$ cat src/rtl/inst_fetch_pkg.sv
// Shared widths and the fetch queue entry layout for the NECPU fetch stage.
// The optional zero-word halt is selected with the FETCH_HALT_ZERO_EN macro.
package inst_fetch_pkg;

  localparam int INST_BUS_WIDTH = 32;
  localparam int INST_ADDR_BUS  = 32;

  typedef struct packed {
    logic [INST_ADDR_BUS-1:0]  pc;
    logic [INST_BUS_WIDTH-1:0] inst;
  } fetch_entry_t;

  localparam int FETCH_ENTRY_W = $bits(fetch_entry_t);

endpackage

$ cat src/rtl/fetch_queue.sv
// Register-output FIFO for fetched {pc, inst} pairs.
// Flush beats push; a push into a full queue is only taken when a pop frees a slot.
module fetch_queue #(
  parameter int DEPTH = 2,
  parameter int WIDTH = 64
) (
  input  logic                       clk,
  input  logic                       rst_n,
  input  logic                       push,
  input  logic                       pop,
  input  logic                       flush,
  input  logic [WIDTH-1:0]           din,
  output logic [WIDTH-1:0]           dout,
  output logic [$clog2(DEPTH):0]     count,
  output logic                       full,
  output logic                       empty
);

  localparam int PW = $clog2(DEPTH);
  localparam int CW = PW + 1;

  logic [WIDTH-1:0] mem_q [DEPTH];
  logic [WIDTH-1:0] mem_d [DEPTH];
  logic [PW-1:0]    head_q, head_d;
  logic [PW-1:0]    tail_q, tail_d;
  logic [CW-1:0]    count_q, count_d;
  logic             do_push, do_pop;

  assign full  = (count_q == CW'(DEPTH));
  assign empty = (count_q == '0);
  assign count = count_q;
  assign dout  = mem_q[head_q];

  // Next-state for storage, pointers and occupancy.
  always_comb begin
    mem_d   = mem_q;
    head_d  = head_q;
    tail_d  = tail_q;
    count_d = count_q;
    do_pop  = pop & ~empty;
    do_push = push & (~full | do_pop);
    if (flush) begin
      head_d  = '0;
      tail_d  = '0;
      count_d = '0;
    end else begin
      if (do_push) begin
        mem_d[tail_q] = din;
        tail_d        = tail_q + PW'(1);
      end
      if (do_pop) begin
        head_d = head_q + PW'(1);
      end
      if (do_push && !do_pop) begin
        count_d = count_q + CW'(1);
      end else if (do_pop && !do_push) begin
        count_d = count_q - CW'(1);
      end
    end
  end

  // Queue state registers; reset empties the queue at once.
  always_ff @(posedge clk or negedge rst_n) begin
    if (!rst_n) begin
      for (int i = 0; i < DEPTH; i++) mem_q[i] <= '0;
      head_q  <= '0;
      tail_q  <= '0;
      count_q <= '0;
    end else begin
      mem_q   <= mem_d;
      head_q  <= head_d;
      tail_q  <= tail_d;
      count_q <= count_d;
    end
  end

endmodule

$ cat src/rtl/inst_fetch.sv
// NECPU fetch stage: owns the PC, addresses the combinational instMem and
// queues {pc, inst} pairs towards decode. Redirect flushes and reloads the PC.
// Define FETCH_HALT_ZERO_EN to stop fetching on an all-zero instruction word.
module inst_fetch
  import inst_fetch_pkg::*;
#(
  parameter logic [INST_ADDR_BUS-1:0] RESET_PC = '0,
  parameter int                       DEPTH    = 2
) (
  input  logic                      clk,
  input  logic                      rst_n,
  output logic [INST_ADDR_BUS-1:0]  imem_addr,
  input  logic [INST_BUS_WIDTH-1:0] imem_inst,
  output logic                      if_valid,
  input  logic                      if_ready,
  output logic [INST_BUS_WIDTH-1:0] if_inst,
  output logic [INST_ADDR_BUS-1:0]  if_pc,
  input  logic                      redirect_valid,
  input  logic [INST_ADDR_BUS-1:0]  redirect_pc,
  output logic                      halted
);

  localparam int CW = $clog2(DEPTH) + 1;

  logic [INST_ADDR_BUS-1:0] pc_q, pc_d;
  logic                     pop, fetch, push, zero_word;
  logic                     q_full, q_empty;
  // Occupancy is available from the queue but fetch only needs full/empty.
  logic [CW-1:0]            q_count_unused;
  fetch_entry_t             q_din, q_dout;

  assign imem_addr = pc_q;
  assign pop       = if_valid & if_ready;
  assign if_valid  = ~q_empty;
  assign if_pc     = q_dout.pc;
  assign if_inst   = q_dout.inst;
  assign q_din     = '{pc: pc_q, inst: imem_inst};

  // Fetch/redirect decision and next PC.
  always_comb begin
    zero_word = 1'b0;
`ifdef FETCH_HALT_ZERO_EN
    zero_word = (imem_inst == '0);
`endif
    fetch = ~redirect_valid & ~halted & (~q_full | pop);
    push  = fetch & ~zero_word;
    pc_d  = pc_q;
    if (redirect_valid) begin
      pc_d = redirect_pc;
    end else if (push) begin
      pc_d = pc_q + INST_ADDR_BUS'(1);
    end
  end

  // PC register.
  always_ff @(posedge clk or negedge rst_n) begin
    if (!rst_n) pc_q <= RESET_PC;
    else        pc_q <= pc_d;
  end

`ifdef FETCH_HALT_ZERO_EN
  logic halted_q, halted_d;

  assign halted = halted_q;

  // Halt sets on a fetched zero word; only a redirect clears it.
  always_comb begin
    halted_d = halted_q;
    if (redirect_valid)          halted_d = 1'b0;
    else if (fetch && zero_word) halted_d = 1'b1;
  end

  // Halt flag register.
  always_ff @(posedge clk or negedge rst_n) begin
    if (!rst_n) halted_q <= 1'b0;
    else        halted_q <= halted_d;
  end
`else
  assign halted = 1'b0;
`endif

  fetch_queue #(
    .DEPTH (DEPTH),
    .WIDTH (FETCH_ENTRY_W)
  ) u_queue (
    .clk   (clk),
    .rst_n (rst_n),
    .push  (push),
    .pop   (pop),
    .flush (redirect_valid),
    .din   (q_din),
    .dout  (q_dout),
    .count (q_count_unused),
    .full  (q_full),
    .empty (q_empty)
  );

endmodule
$ cat config.mk
export PLATFORM = ihp-sg13g2
export DESIGN_NAME = inst_fetch
export DESIGN_NICKNAME = d
export VERILOG_FILES = /design/src/rtl/inst_fetch_pkg.sv /design/src/rtl/fetch_queue.sv /design/src/rtl/inst_fetch.sv
export SDC_FILE = /design/constraint.sdc
export NUM_CORES = 1
export LEC_CHECK = 0
export BUFFER_PORTS_ARGS = -buffer_cell sg13g2_buf_4
export CAP_MARGIN = 0
export CORE_AREA = 20 20 208 174
export CTS_CLUSTER_DIAMETER = 30
export CTS_CLUSTER_SIZE = 4
export DETAILED_ROUTE_END_ITERATION = 7
export DIE_AREA = 0 0 228 194
export PLACE_DENSITY = 0.77
export SLEW_MARGIN = 40
export SYNTH_ARGS = -nofsm -noshare
export SYNTH_HDL_FRONTEND = slang
export SYNTH_SLANG_ARGS = --single-unit
$ cat constraint.sdc
create_clock -name clk -period 1.12 [get_ports clk]
set_input_delay 0.168 -clock clk [delete_from_list [all_inputs] [get_ports clk]]
set_output_delay 0.168 -clock clk [all_outputs]
set_load 0.1 [all_outputs]
== After elaboration in Yosys (flattened, before gate mapping) ==
Index checks and enable logic that the tools add are counted.

* Register bits: 164
* Input port bits: 68
* Logic and storage cells: 52
* Output and inout port bits: 98

* Magnitude comparators: 3
* Equality and inequality tests: 1
* Add/subtract/negate cells: 5
* Bitwise operators: 11
* Reductions and logical operators: 11
* Muxes and demuxes: 15

{| class="wikitable"
|+ Operator list
! kind !! number
|-
| $mux W64 || 4
|-
| $bwmux W128 || 1
|-
| $demux W64 S1 || 1
|-
| $mux W32 || 2
|-
| $add A32 B1 Y32 const B || 1
|-
| $mux W2 || 3
|-
| $reduce_bool A2 Y1 || 3
|-
| $and A1 B1 Y1 || 4
|-
| $ge A2 B2 Y1 const B || 2
|-
| $mux W1 || 4
|-
| $not A1 Y2 || 2
|-
| $logic_and A1 B1 Y1 || 3
|-
| $not A1 Y1 || 3
|-
| $reduce_bool A3 Y1 || 1
|-
| $add A1 B1 Y1 const B || 2
|-
| $add A2 B1 Y2 const B || 1
|-
| $eq A2 B2 Y1 const B || 1
|-
| $logic_not A1 Y1 || 2
|-
| $logic_not A2 Y1 || 1
|-
| $lt A2 B1 Y1 const B || 1
|-
| $or A1 B1 Y1 || 2
|-
| $reduce_and A2 Y1 || 1
|-
| $sub A2 B1 Y2 const B || 1
|}

== Logic depth before layout (Yosys ltp) ==
Gate-level depths: netlist of the first run.

* Word-level depth: 11
* Depth in mapped cells: 8

== By module ==
From an unflattened synthesis of the first run, not the netlist that was laid out.

* Cell total of the unflattened synthesis: 578
* Area total of the unflattened synthesis: 14157.7 µm²

{| class="wikitable"
|+ Modules (own cells, without submodules)
! module !! instances !! area an instance (µm²) !! cells each !! sequential area each (µm²)
|-
| fetch_queue || 1 || 10661.4 || 370 || 6466.5
|-
| inst_fetch || 1 || 3496.3 || 208 || 1567.6
|}

== Worst setup path before layout of the first run ==
Ideal clock, no wire load.

* Kind: register -> register
* Start point: reg pc_q[4] (netlist: imem_addr[4])
* End point: reg pc_q[27] (netlist: imem_addr[27])
* Setup time: 0.126 ns
* Path slack: -0.458 ns
* Data required time: 0.994 ns
* Stages on the path, launching flop included: 9
* Data arrival time: 1.452 ns
* Buffers on the path: 3
* Clock period less this slack: 1.578 ns
* Path through: dfrbpq_1 > buf_8 > nand3_1 > buf_4 > or2_2 > buf_1 > nor4_1 > xnor2_1 > o21ai_1

* Longest elaborated chain between the ends: 3

{| class="wikitable"
|+ RTL lines
! what !! RTL line !! source
|-
| start: declaration || inst_fetch.sv:25 || <nowiki>logic [INST_ADDR_BUS-1:0] pc_q, pc_d;</nowiki>
|-
| start signal: assignment || inst_fetch.sv:58 || <nowiki>else pc_q <= pc_d;</nowiki>
|-
| $add A32 B1 Y32 || inst_fetch.sv:51 || <nowiki>pc_d = pc_q + INST_ADDR_BUS'(1);</nowiki>
|-
| $mux W32 || inst_fetch.sv:50 || <nowiki>end else if (push) begin</nowiki>
|-
| $mux W32 || inst_fetch.sv:48 || <nowiki>if (redirect_valid) begin</nowiki>
|}

Every way passes these cells. The select of a mux whose other input is x is not followed.
A chain may end at the register's enable or synchronous reset.

== Final worst setup path of the first run ==
* Start point: reg u_queue.head_q
* End point: out if_pc[19]

* Longest elaborated chain between the ends: 4

{| class="wikitable"
|+ RTL lines
! what !! RTL line !! source
|-
| start: declaration || fetch_queue.sv:24 || <nowiki>logic [PW-1:0] head_q, head_d;</nowiki>
|-
| start signal: assignment || fetch_queue.sv:66 || <nowiki>head_q <= '0;</nowiki>
|-
| start signal: assignment || fetch_queue.sv:71 || <nowiki>head_q <= head_d;</nowiki>
|-
| $not A1 Y2 (implied by the code) || fetch_queue.sv:32 || <nowiki>assign dout = mem_q[head_q];</nowiki>
|-
| $mux W64 (implied by the code) (3 in a row) || fetch_queue.sv:32 ||
|-
| end: declaration || inst_fetch.sv:17 || <nowiki>output logic [INST_ADDR_BUS-1:0] if_pc,</nowiki>
|}

Every way passes these cells. The select of a mux whose other input is x is not followed.

==> out/summary.md, run 1 <==
Logic synthesis
- 589 — post-synthesis instance total
- 13890 um^2 — Post-Syn Area
- sg13g2_dfrbpq_1 — dominant register cell in the synthesized netlist
- 23.59 um^2 — Syn Area/Cell
- 164 — number of flip-flops and latches in the synthesized netlist
- 30 — Yosys cell types
- 57.82% — share of the yosys chip area belonging to registers
- 657 — net count after synthesis
- 1 — warning count from the yosys run

Drt
- 6.034 — post-DR vias/cell
- 4 — DRT Pass-1 Iters
- 0 — DRC
- 209 — violation count after the first detailed-routing iteration
- 0 — number of antenna-violating nets in the routed design
- 5883 — total number of vias
- 32.30 mm — wire length after detailed routing
- 33.13 um — wire length per cell after detailed routing

Floorplan
- 40 — number of cell rows
- 194 um — Die H
- 228 um — horizontal extent of the die
- 48.96% — initial core utilization
- 0 — Tapcell Cnt
- 166 — top-level I/O count
- 44230 um^2 — die area
- 28380 um^2 — core area

Worst setup path
- imem_addr[4]$_DFFE_PN0P_ — start of the worst register-to-register path
- 1.11 ns — Arrival @ worst endpoint
- 8 — maximum fanout count along the critical path
- output pin — kind of end point of the critical path
- u_queue.head_q$_DFFE_PN0P_ — crit path launch
- if_pc[19] — CP endpoint
- flop — element type at the critical path start
- 6 — cell count of the worst reg-to-reg path
- 0.95 ns — Crit path required time
- reg -> out — Critical Setup Path Class
- imem_addr[21]$_DFFE_PN0P_ — endpoint of the lowest-slack register-to-register path
- -0.06 ns — Worst R2R Setup Slack

Run status
- max-fanout violations, negative setup slack — failing checks
- finished, violations left — run status

Timing
- 0.7854 GHz — highest clock rate
- 90.58% — relative max-transition margin
- yes — RSZ-0062 raised after global routing
- -0.1532 ns — post-route worst setup slack
- 1 — pins over their fanout limit
- 0.01403 ns — WHS
- 0.2362 ns — Tightest Pin Transition
- 0 — final hold viol count
- 0 — number of pins exceeding their max-slew limit in the final report
- 73 — Final setup violation count
- 0.009591 ns — worst clock skew on the final layout
- 113.7% — Tcrit/Tclk final
- 1.273 ns — crit path time final

GRT
- 17 — pin count of the biggest net entering global routing
- 9.553% — overall global routing resource usage
- 0 — total overflow reported by the global router
- 6425 — number of global-route vias before repair
- 47.88 mm — wire length of the first global-routing pass
- 0 — initial antenna violation count

Final layout
- 139 x sg13g2_mux2_1, 137 x sg13g2_dfrbpq_1, 125 x sg13g2_buf_8, 96 x sg13g2_buf_1, 89 x sg13g2_buf_4 — highest-count cells in the layout ignoring fill and taps
- 55.18% — layout overhead on the synthesized area
- 1038 — final net count
- sg13g2_mux2_1 — most common cell after layout, fill and taps aside
- 0 — antenna diode count
- 38.56% — fraction of layout instances using a drive strength above 1

CTS
- 3 — Clock Path Buffers
- built — clock tree from TritonCTS
- 0.37 ns — clock network latency to the later pin of the worst-skew pair
- 164 — Clock Sink Count
- 5 — # H-tree levels
- sg13g2_buf_8 — clock root buffer
- 49 — CTS Buf Count
- 0.03 ns — clock input transition at the sequential cells of the worst setup and hold paths

Pwr
- 17.17 mW — Pint
- 31.2% — power share of the combinational group
- 42.4% — fraction of power consumed by sequential logic
- 702.9 nW — leakage power summed over all cells
- 27.08% — Switching Fraction
- 18.20 mV — worst-case vdd ir drop
- 6.375 mW — Sw Pwr
- 26.4% — fraction of power consumed by the clock network
- 1092 nW/um^2 — power per standard cell area

Hold path
- in -> reg — Hold Crit Class
- 3 — number of cells traversed by the worst hold path

Placement
- 0.5483 — gpl congestion
- 22.69 mm — HPWL after DPL
- -0.05216 ns — Placement Setup Slack
- 164 — count of input and output buffers

Job
- 0 — Max-cap violations

## worst min-delay path by stage
stage	startpoint	end
after floorplan	rst_n	imem_addr[15]$_DFFE_PN0P_
after global placement	u_queue.mem_q[70]$_DFFE_PN0P_	u_queue.mem_q[70]$_DFFE_PN0P_
after detailed placement	u_queue.mem_q[7]$_DFFE_PN0P_	u_queue.mem_q[7]$_DFFE_PN0P_
after CTS	imem_inst[4]	u_queue.mem_q[68]$_DFFE_PN0P_
after global routing	redirect_pc[26]	imem_addr[26]$_DFFE_PN0P_
final	redirect_pc[26]	imem_addr[26]$_DFFE_PN0P_
## logic make-up after synthesis
kind of cell	count (synthesis)	share of synthesized area, %
AO/OA/AOI/OAI	35	2.311
XOR/XNOR	32	3.343
buffers and inverters	50	3.787
flip-flops	164	57.82
multiplexers	192	25.10
other	1	0.05223
AND/OR/NAND/NOR	115	7.587
## per-layer routing
metal / GRT usage, % / routed length [um]
Metal4: 0 / 535
Metal3: 14.89 / 13850
Metal2: 24.46 / 17900
Metal5: 0 / 8
## cells in the mapped netlist, types with 7 or more instances
master             n  area [um^2]
sg13g2_buf_8       7        165.1
sg13g2_dfrbpq_1  164         8034
sg13g2_nand4_1     9        97.98
sg13g2_buf_1      21        152.4
sg13g2_nor4_1     13        141.5
sg13g2_mux2_1    190         3447
sg13g2_nand2_1    44        319.3
sg13g2_xnor2_1    18        261.3
sg13g2_nand3_1    15        136.1
sg13g2_xor2_1     14        203.2
sg13g2_buf_2      17        154.2
sg13g2_o21ai_1    33        299.4
## area by class of cell
cell class,count,area [um^2]
Tie cell,1,7.258
Timing Repair Buffer,378,6329
Multi-Input combinational cell,374,5585
Clock buffer,52,1526
Clock inverter,4,21.77
Sequential cell,164,8083
Fill cell,991,6815
Inverter,2,10.89
## power groups by stage
stage	Sequential (mW)	Clock, mW	Combinational (mW)
6_report	9.98	6.22	7.34
5_1_grt	10.1	6.55	7.61
4_1_cts	9.95	6.23	7.17
3_5_place_dp	10.0	0	5.95
3_3_place_gp	9.93	0	5.89
2_1_floorplan	10.2	0	3.95
## metrics by stage
step / power [mW] / cell area, um^2 / std cells / setup TNS (ns) / util, %
2_1_floorplan: 14.20 / 14230 / 589 / -3.305 / -
3_3_place_gp: 15.82 / 17370 / 832 / -0.008811 / 61.20
3_5_place_dp: 15.95 / 17370 / 832 / -1.012 / 61.20
4_1_cts: 23.36 / 21110 / 958 / -9.612 / 74.41
5_1_grt: 24.22 / 21560 / 975 / -13.83 / 75.98
6_report: 23.54 / 21560 / 975 / -8.868 / 75.98
## state kept, by name (all words and copies together), names as in the netlist
name / cells
u_queue.tail_q: 1
imem_addr: 32
u_queue.mem_q: 128
u_queue.count: 2
u_queue.head_q: 1
## worst max-delay path, stage by stage, from the launching register on
cell and delay [ns]:
sg13g2_dfrbpq_2 0.23, sg13g2_buf_16 0.12, sg13g2_buf_16 0.08, sg13g2_mux2_2 0.19, sg13g2_buf_8 0.11
## timing repair
action / 4_1_cts / 5_1_grt
pin swaps: 8 / 19
resized for setup: 106 / 38
hold endpoints to repair: 88 / 4
endpoints found under the setup margin: 122 / 140
setup buffers: 10 / 15
hold buffers: 60 / 2
No activity file was read; power rests on OpenSTA's default activity.
==> run 2: changes to the inputs <==
--- a/config.mk
+++ b/config.mk
@@ -7,12 +7,16 @@
 export LEC_CHECK = 0
 export BUFFER_PORTS_ARGS = -buffer_cell sg13g2_buf_4
 export CAP_MARGIN = 0
-export CORE_AREA = 20 20 208 174
+export CELL_PAD_IN_SITES_DETAIL_PLACEMENT = 0
+export CELL_PAD_IN_SITES_GLOBAL_PLACEMENT = 1
+export CORE_AREA = 20 20 225 187
 export CTS_CLUSTER_DIAMETER = 30
 export CTS_CLUSTER_SIZE = 4
 export DETAILED_ROUTE_END_ITERATION = 7
-export DIE_AREA = 0 0 228 194
-export PLACE_DENSITY = 0.77
+export DIE_AREA = 0 0 245 207
+export MAX_ROUTING_LAYER = Metal4
+export PLACE_DENSITY_LB_ADDON = 0.1
+export SKIP_LAST_GASP = 1
 export SLEW_MARGIN = 40
 export SYNTH_ARGS = -nofsm -noshare
 export SYNTH_HDL_FRONTEND = slang
==> run 2 against run 1 <==
Compared with the run above:
- the flow still finishes with violations (max-fanout violations, negative setup slack)
- sequential share of layout area decreased by 0.59 points
- clock power about the same
- sequential power decreased by 0.6%
- combinational power decreased by 1%
- die area increased by 15%
- design area increased by 1.6%
==> out/summary.md, run 2 (synthesized netlist as in run 1, its figures left out) <==
Placement
- 23.05 mm — HPWL after DPL, +1.6%
- 0.6822 — gpl congestion, +24%
- 839 — DP Cell Count, +0.84%
- 164 — count of input and output buffers, unchanged

Drt
- 0 — DRC, unchanged
- 5.753 — post-DR vias/cell, -4.7%
- 170 — violation count after the first detailed-routing iteration, -19%
- 30.97 um — wire length per cell after detailed routing, -6.5%
- 5741 — total number of vias, -2.4%
- 0 — number of antenna-violating nets in the routed design, unchanged
- 30.91 mm — wire length after detailed routing, -4.3%
- 4 — DRT Pass-1 Iters, unchanged

Worst setup path
- flop — element type at the critical path start
- 0.95 ns — Crit path required time, about the same
- reg -> out — Critical Setup Path Class
- -0.06 ns — Worst R2R Setup Slack, about the same
- 8 — maximum fanout count along the critical path, unchanged
- output pin — kind of end point of the critical path
- 1.11 ns — Arrival @ worst endpoint, about the same

Final layout
- 143 x sg13g2_buf_8, 140 x sg13g2_mux2_1, 137 x sg13g2_dfrbpq_1, 105 x sg13g2_buf_1, 87 x sg13g2_buf_4 — highest-count cells in the layout ignoring fill and taps
- 998 — Cell Count, Final, Fillers Out, +2.4%
- 0 — antenna diode count, unchanged
- 65.91% — fin util, -10 points
- 1061 — final net count, +2.2%
- 128 — max reg flops, unchanged
- sg13g2_buf_8 — most common cell after layout, fill and taps aside
- u_queue.mem_q — Most flops, register
- 38.98% — fraction of layout instances using a drive strength above 1, +0.41 points
- 57.67% — layout overhead on the synthesized area
- 1424 — Fillers, +44%

GRT
- 11.28% — overall global routing resource usage, +1.7 points
- 6467 — number of global-route vias before repair, +0.65%
- 0 — initial antenna violation count, unchanged
- 0.09687% — GR Metal4 Demand/Resource, +0.097 points
- 17 — pin count of the biggest net entering global routing, unchanged
- 47.24 mm — wire length of the first global-routing pass, -1.3%
- Metal2 — global route hottest layer
- 0 — total overflow reported by the global router, unchanged
- 19.60% — grt Metal2 use, -4.9 points
- 13.44% — GR Metal3 Demand/Resource, -1.5 points

Floorplan
- 166 — top-level I/O count, unchanged
- 50720 um^2 — die area, +15%
- 0 — Tapcell Cnt, unchanged
- 33240 um^2 — core area, +17%
- 41.81% — initial core utilization, -7.2 points
- 245 um — horizontal extent of the die, +7.5%
- 207 um — Die H, +6.7%
- 43 — number of cell rows, +7.5%

CTS
- built — clock tree from TritonCTS
- 3 — Clock Path Buffers, unchanged
- 0.03 ns — clock input transition at the sequential cells of the worst setup and hold paths, about the same
- sg13g2_buf_8 — clock root buffer
- 0.37 ns — clock network latency to the later pin of the worst-skew pair, about the same
- 5 — # H-tree levels, unchanged
- 49 — CTS Buf Count, unchanged
- 164 — Clock Sink Count, unchanged

Timing
- 0.2461 ns — Tightest Pin Transition, +0.009887 ns
- 0 — number of pins exceeding their max-slew limit in the final report, unchanged
- 1 — pins over their fanout limit, unchanged
- 0.7836 GHz — highest clock rate, -0.23%
- 0 — final hold viol count, unchanged
- 1.276 ns — crit path time final, +0.002922 ns
- 90.19% — relative max-transition margin, -0.39 points
- 74 — Final setup violation count, +1.4%
- 113.9% — Tcrit/Tclk final, +0.26 points
- -0.1561 ns — post-route worst setup slack, -0.002922 ns
- yes — RSZ-0062 raised after global routing
- -8.191 ns — Final TNS setup, +0.6774 ns
- 0.004806 ns — worst clock skew on the final layout, -0.004785 ns

Job
- 0 — Max-cap violations, unchanged

Hold path
- in -> reg — Hold Crit Class

Run status
- max-fanout violations, negative setup slack — failing checks
- finished, violations left — run status

Pwr
- 1069 nW/um^2 — power per standard cell area, -2.1%
- 977.7 nW — leakage power summed over all cells, +39%
- 23.42 mW — overall power after layout, -0.50%
- 16.38 mV — worst-case vdd ir drop, -10%

-- run 2: cell types whose count changed in the layout (fill, tap and decap cells not counted), moves of 2 or more --
| cell | change |
|---|---|
| sg13g2_buf_4 | -2 |
| sg13g2_buf_16 | -3 |
| sg13g2_buf_1 | +9 |
| sg13g2_buf_8 | +18 |
-- run 2: critical path, cell delays in order (launching register included) --
cell and delay (ns):
sg13g2_dfrbpq_2 0.22, sg13g2_buf_8 0.11, sg13g2_buf_8 0.10, sg13g2_mux2_2 0.19, sg13g2_buf_8 0.12
-- run 2: area by class of cell --
type | count | area (um^2) | share of cell area (%)
clock buffers | 52 | 1526 | 6.965
repair buffers | 401 | 6670 | 30.45
clock inverters | 4 | 21.77 | 0.09939
multi-input cells | 374 | 5588 | 25.51
tie cells | 1 | 7.258 | 0.03313
flip-flops and latches | 164 | 8083 | 36.90
inverters | 2 | 10.89 | 0.04969
-- run 2: timing repair --
item | CTS | global route
endpoints found under the hold margin | 95 | 0
resized for setup | 103 | 55
hold buffers | 63 | 0
setup buffers | 11 | 34
pin swaps | 11 | 15
endpoints found under the setup margin | 183 | 189
-- run 2: stage by stage --
step	hold slack [ns]	instance area, um^2	setup slack (ns)
after floorplan	0.2650	14230	-0.1986
after global placement	0.3079	17500	-0.02819
after detailed placement	0.3091	17500	-0.06535
after CTS	0.01189	21120	-0.1922
after global routing	0.005068	21910	-0.2324
final	0.02103	21910	-0.1561
-- run 2: layer usage --
layer / routed length, um / up-vias
Metal1: - / 3039
Metal2: 16920 / 2663
Metal3: 13790 / 39
Metal4: 206 / 0
Metal5: 0 / -
-- run 2: power by group --
group          switching (mW)  internal [mW]  total [mW]
Clock                    1.95           4.27        6.23
Sequential              0.428           9.50        9.92
Combinational            3.89           3.38        7.27
-- run 2: worst paths after layout --
check	start	end	depth (start not counted)
worst max-delay path	u_queue.head_q$_DFFE_PN0P_	if_pc[0]	4
worst min-delay path	redirect_pc[31]	imem_addr[31]$_DFFE_PN0P_	3
worst max register to register	imem_addr[9]$_DFFE_PN0P_	imem_addr[17]$_DFFE_PN0P_	7
worst min register to register	u_queue.mem_q[86]$_DFFE_PN0P_	u_queue.mem_q[86]$_DFFE_PN0P_	1
max in group asynchronous	rst_n	u_queue.mem_q[94]$_DFFE_PN0P_	3
min in group asynchronous	rst_n	u_queue.head_q$_DFFE_PN0P_	1
==> run 3: changes to the inputs <==
--- a/config.mk
+++ b/config.mk
@@ -5,15 +5,16 @@
 export SDC_FILE = /design/constraint.sdc
 export NUM_CORES = 1
 export LEC_CHECK = 0
-export BUFFER_PORTS_ARGS = -buffer_cell sg13g2_buf_4
 export CAP_MARGIN = 0
 export CELL_PAD_IN_SITES_DETAIL_PLACEMENT = 0
 export CELL_PAD_IN_SITES_GLOBAL_PLACEMENT = 1
-export CORE_AREA = 20 20 225 187
+export CORE_AREA = 20 20 212 177
+export CTS_BUF_LIST = sg13g2_buf_4 sg13g2_buf_8
 export CTS_CLUSTER_DIAMETER = 30
 export CTS_CLUSTER_SIZE = 4
 export DETAILED_ROUTE_END_ITERATION = 7
-export DIE_AREA = 0 0 245 207
+export DIE_AREA = 0 0 232 197
+export DONT_BUFFER_PORTS = 1
 export MAX_ROUTING_LAYER = Metal4
 export PLACE_DENSITY_LB_ADDON = 0.1
 export SKIP_LAST_GASP = 1
==> run 3 against run 2 <==
Compared with the run above:
- the flow finishes with violations (negative hold slack, max-fanout violations, negative setup slack)
- wire length is 1.8% lower
- total power is 3.4% lower
- hold slack worse by 0.042 ns
- combinational power is 5.9% higher
- design area is 5.9% lower
- core utilization is 5.3 points higher
- maximum frequency is 4.4% higher
- die area is 9.9% lower
- flip-flop and latch count stayed put
- non-clock buffer count is 131 lower
- clock skew hardly changed
- clock power is 20% lower
==> out/summary.md, run 3 (synthesized netlist as in run 1, its figures left out) <==
Run status
- finished, violations left — run status
- negative hold slack, max-fanout violations, negative setup slack — failing checks

Timing
- 69 — Final setup violation count, -6.8%
- 79.73% — relative max-transition margin, -10 points
- 0.004648 ns — worst clock skew on the final layout, -0.0001580 ns
- yes — RSZ-0062 raised after global routing
- 45 — final hold viol count, +45
- 1.222 ns — crit path time final, -0.05374 ns
- 1 — pins over their fanout limit, unchanged
- 0.8181 GHz — highest clock rate, +4.4%
- -0.1024 ns — post-route worst setup slack, +0.05374 ns
- -0.02071 ns — WHS, -0.04174 ns
- -4.833 ns — Final TNS setup, +3.358 ns
- 0 — number of pins exceeding their max-slew limit in the final report, unchanged
- 109.1% — Tcrit/Tclk final, -4.8 points
- 0.5083 ns — Tightest Pin Transition, +0.2622 ns

GRT
- 6067 — number of global-route vias before repair, -6.2%
- 45.33 mm — wire length of the first global-routing pass, -4.0%
- 20.59% — grt Metal2 use, +0.99 points
- 11.94% — overall global routing resource usage, +0.66 points
- 14.49% — GR Metal3 Demand/Resource, +1.1 points
- 0 — initial antenna violation count, unchanged
- Metal2 — global route hottest layer
- 165 — pin count of the biggest net entering global routing, +148
- 0% — GR Metal4 Demand/Resource, -0.097 points
- 0 — total overflow reported by the global router, unchanged

Drt
- 30.34 mm — wire length after detailed routing, -1.8%
- 235 — violation count after the first detailed-routing iteration, +38%
- 5444 — total number of vias, -5.2%
- 34.96 um — wire length per cell after detailed routing, +13%
- 13.85 mm — detailed-routed wire length on Metal3, +0.44%
- 4 — DRT Pass-1 Iters, unchanged
- 16.03 mm — Metal2 wire length, -5.3%
- 464 um — total length of routed Metal4 wires, +130%
- 0 — DRC, unchanged
- 0 — number of antenna-violating nets in the routed design, unchanged
- 6.272 — post-DR vias/cell, +9.0%

Worst setup path
- reg -> out — Critical Setup Path Class
- 6 — maximum fanout count along the critical path, -2
- 1.05 ns — Arrival @ worst endpoint, -0.06 ns
- output pin — kind of end point of the critical path
- imem_addr[7]$_DFFE_PN0P_ — start of the worst register-to-register path
- u_queue.head_q$_DFFE_PN0P_ — crit path launch
- 0.95 ns — Crit path required time, about the same
- flop — element type at the critical path start

CTS
- built — clock tree from TritonCTS
- 49 — CTS Buf Count, unchanged
- 0.03 ns — clock input transition at the sequential cells of the worst setup and hold paths, about the same
- 5 — # H-tree levels, unchanged
- sg13g2_buf_8 — clock root buffer
- 0.31 ns — clock network latency to the later pin of the worst-skew pair, -0.06 ns
- 164 — Clock Sink Count, unchanged
- 3 — Clock Path Buffers, unchanged

Job
- 0 — Max-cap violations, unchanged

Final layout
- 0 — antenna diode count, unchanged
- 34.91% — fraction of layout instances using a drive strength above 1, -4.1 points
- 71.21% — fin util, +5.3 points
- 128 — max reg flops, unchanged
- 868 — Cell Count, Final, Fillers Out, -13%
- 48.41% — layout overhead on the synthesized area
- 140 x sg13g2_mux2_1, 137 x sg13g2_dfrbpq_1, 91 x sg13g2_buf_8, 78 x sg13g2_dlygate4sd3_1, 59 x sg13g2_buf_16 — highest-count cells in the layout ignoring fill and taps
- 1123 — Fillers, -21%
- 930 — final net count, -12%
- sg13g2_mux2_1 — most common cell after layout, fill and taps aside
- u_queue.mem_q — Most flops, register

Floorplan
- 47.98% — initial core utilization, +6.2 points
- 166 — top-level I/O count, unchanged
- 45700 um^2 — die area, -9.9%
- 232 um — horizontal extent of the die, -5.3%
- 197 um — Die H, -4.8%
- 28960 um^2 — core area, -13%
- 40 — number of cell rows, -7.0%
- 0 — Tapcell Cnt, unchanged

Pwr
- 1097 nW/um^2 — power per standard cell area, +2.6%
- 11.11 mV — worst-case vdd ir drop, -32%
- 778.9 nW — leakage power summed over all cells, -20%

Placement
- 0 — count of input and output buffers, -100%
- -0.03341 ns — Placement Setup Slack, +0.03193 ns
- 704 — DP Cell Count, -16%
- 20.01 mm — HPWL after DPL, -13%
- 0.6792 — gpl congestion, -0.44%

Hold path
- in -> async — Hold Crit Class

## run 3: critical path, stage by stage (launching register included)
cell and delay, ns:
sg13g2_dfrbpq_2 0.23, sg13g2_buf_8 0.12, sg13g2_buf_16 0.08, sg13g2_mux2_2 0.21, sg13g2_buf_16 0.11
## run 3: metrics by stage
stage	area (um^2)	power (mW)
floorplan	14230	14.20
global placement	17450	17.20
detailed placement	17450	17.28
CTS	20340	22.65
global route	20620	23.28
finish	20620	22.63
## run 3: final timing paths
kind	slack [ns]	end	depth (start not counted)
worst max-delay path	-0.10	if_pc[1]	4
worst min-delay path	-0.02	u_queue.mem_q[120]$_DFFE_PN0P_	0
worst max register to register	-0.02	imem_addr[19]$_DFFE_PN0P_	6
worst min register to register	0.31	u_queue.mem_q[101]$_DFFE_PN0P_	1
max in group asynchronous	0.76	u_queue.mem_q[55]$_DFFE_PN0P_	1
min in group clk	0.01	imem_addr[31]$_DFFE_PN0P_	2
## run 3: area by class of cell
cell class,instances,area (um^2),area share (%)
flip-flops and latches,164,8083,39.20
multi-input cells,374,5574,27.03
clock inverters,8,43.55,0.2112
clock buffers,49,1156,5.605
repair buffers,270,5746,27.87
inverters,2,10.89,0.05279
tie cells,1,7.258,0.03520
## run 3: repair_timing
item,4_1_cts,5_1_grt
resized for setup,35,31
setup buffers,10,11
cloned,0,0
hold buffers,78,1
endpoints found under the setup margin,140,193
pin swaps,5,23
hold endpoints to repair,98,1
## run 3: where the power goes
part / internal (mW) / switching, mW
Sequential: 9.50 / 0.441
Clock: 3.22 / 1.76
Combinational: 3.83 / 3.87
Total: 16.5 / 6.08
## run 3: metal layers
| layer | share of wire, % | vias up |
|---|---|---|
| Metal1 | - | 2765 |
| Metal2 | 53 | 2599 |
| Metal3 | 46 | 80 |
| Metal4 | 1.5 | 0 |
| Metal5 | 0 | - |
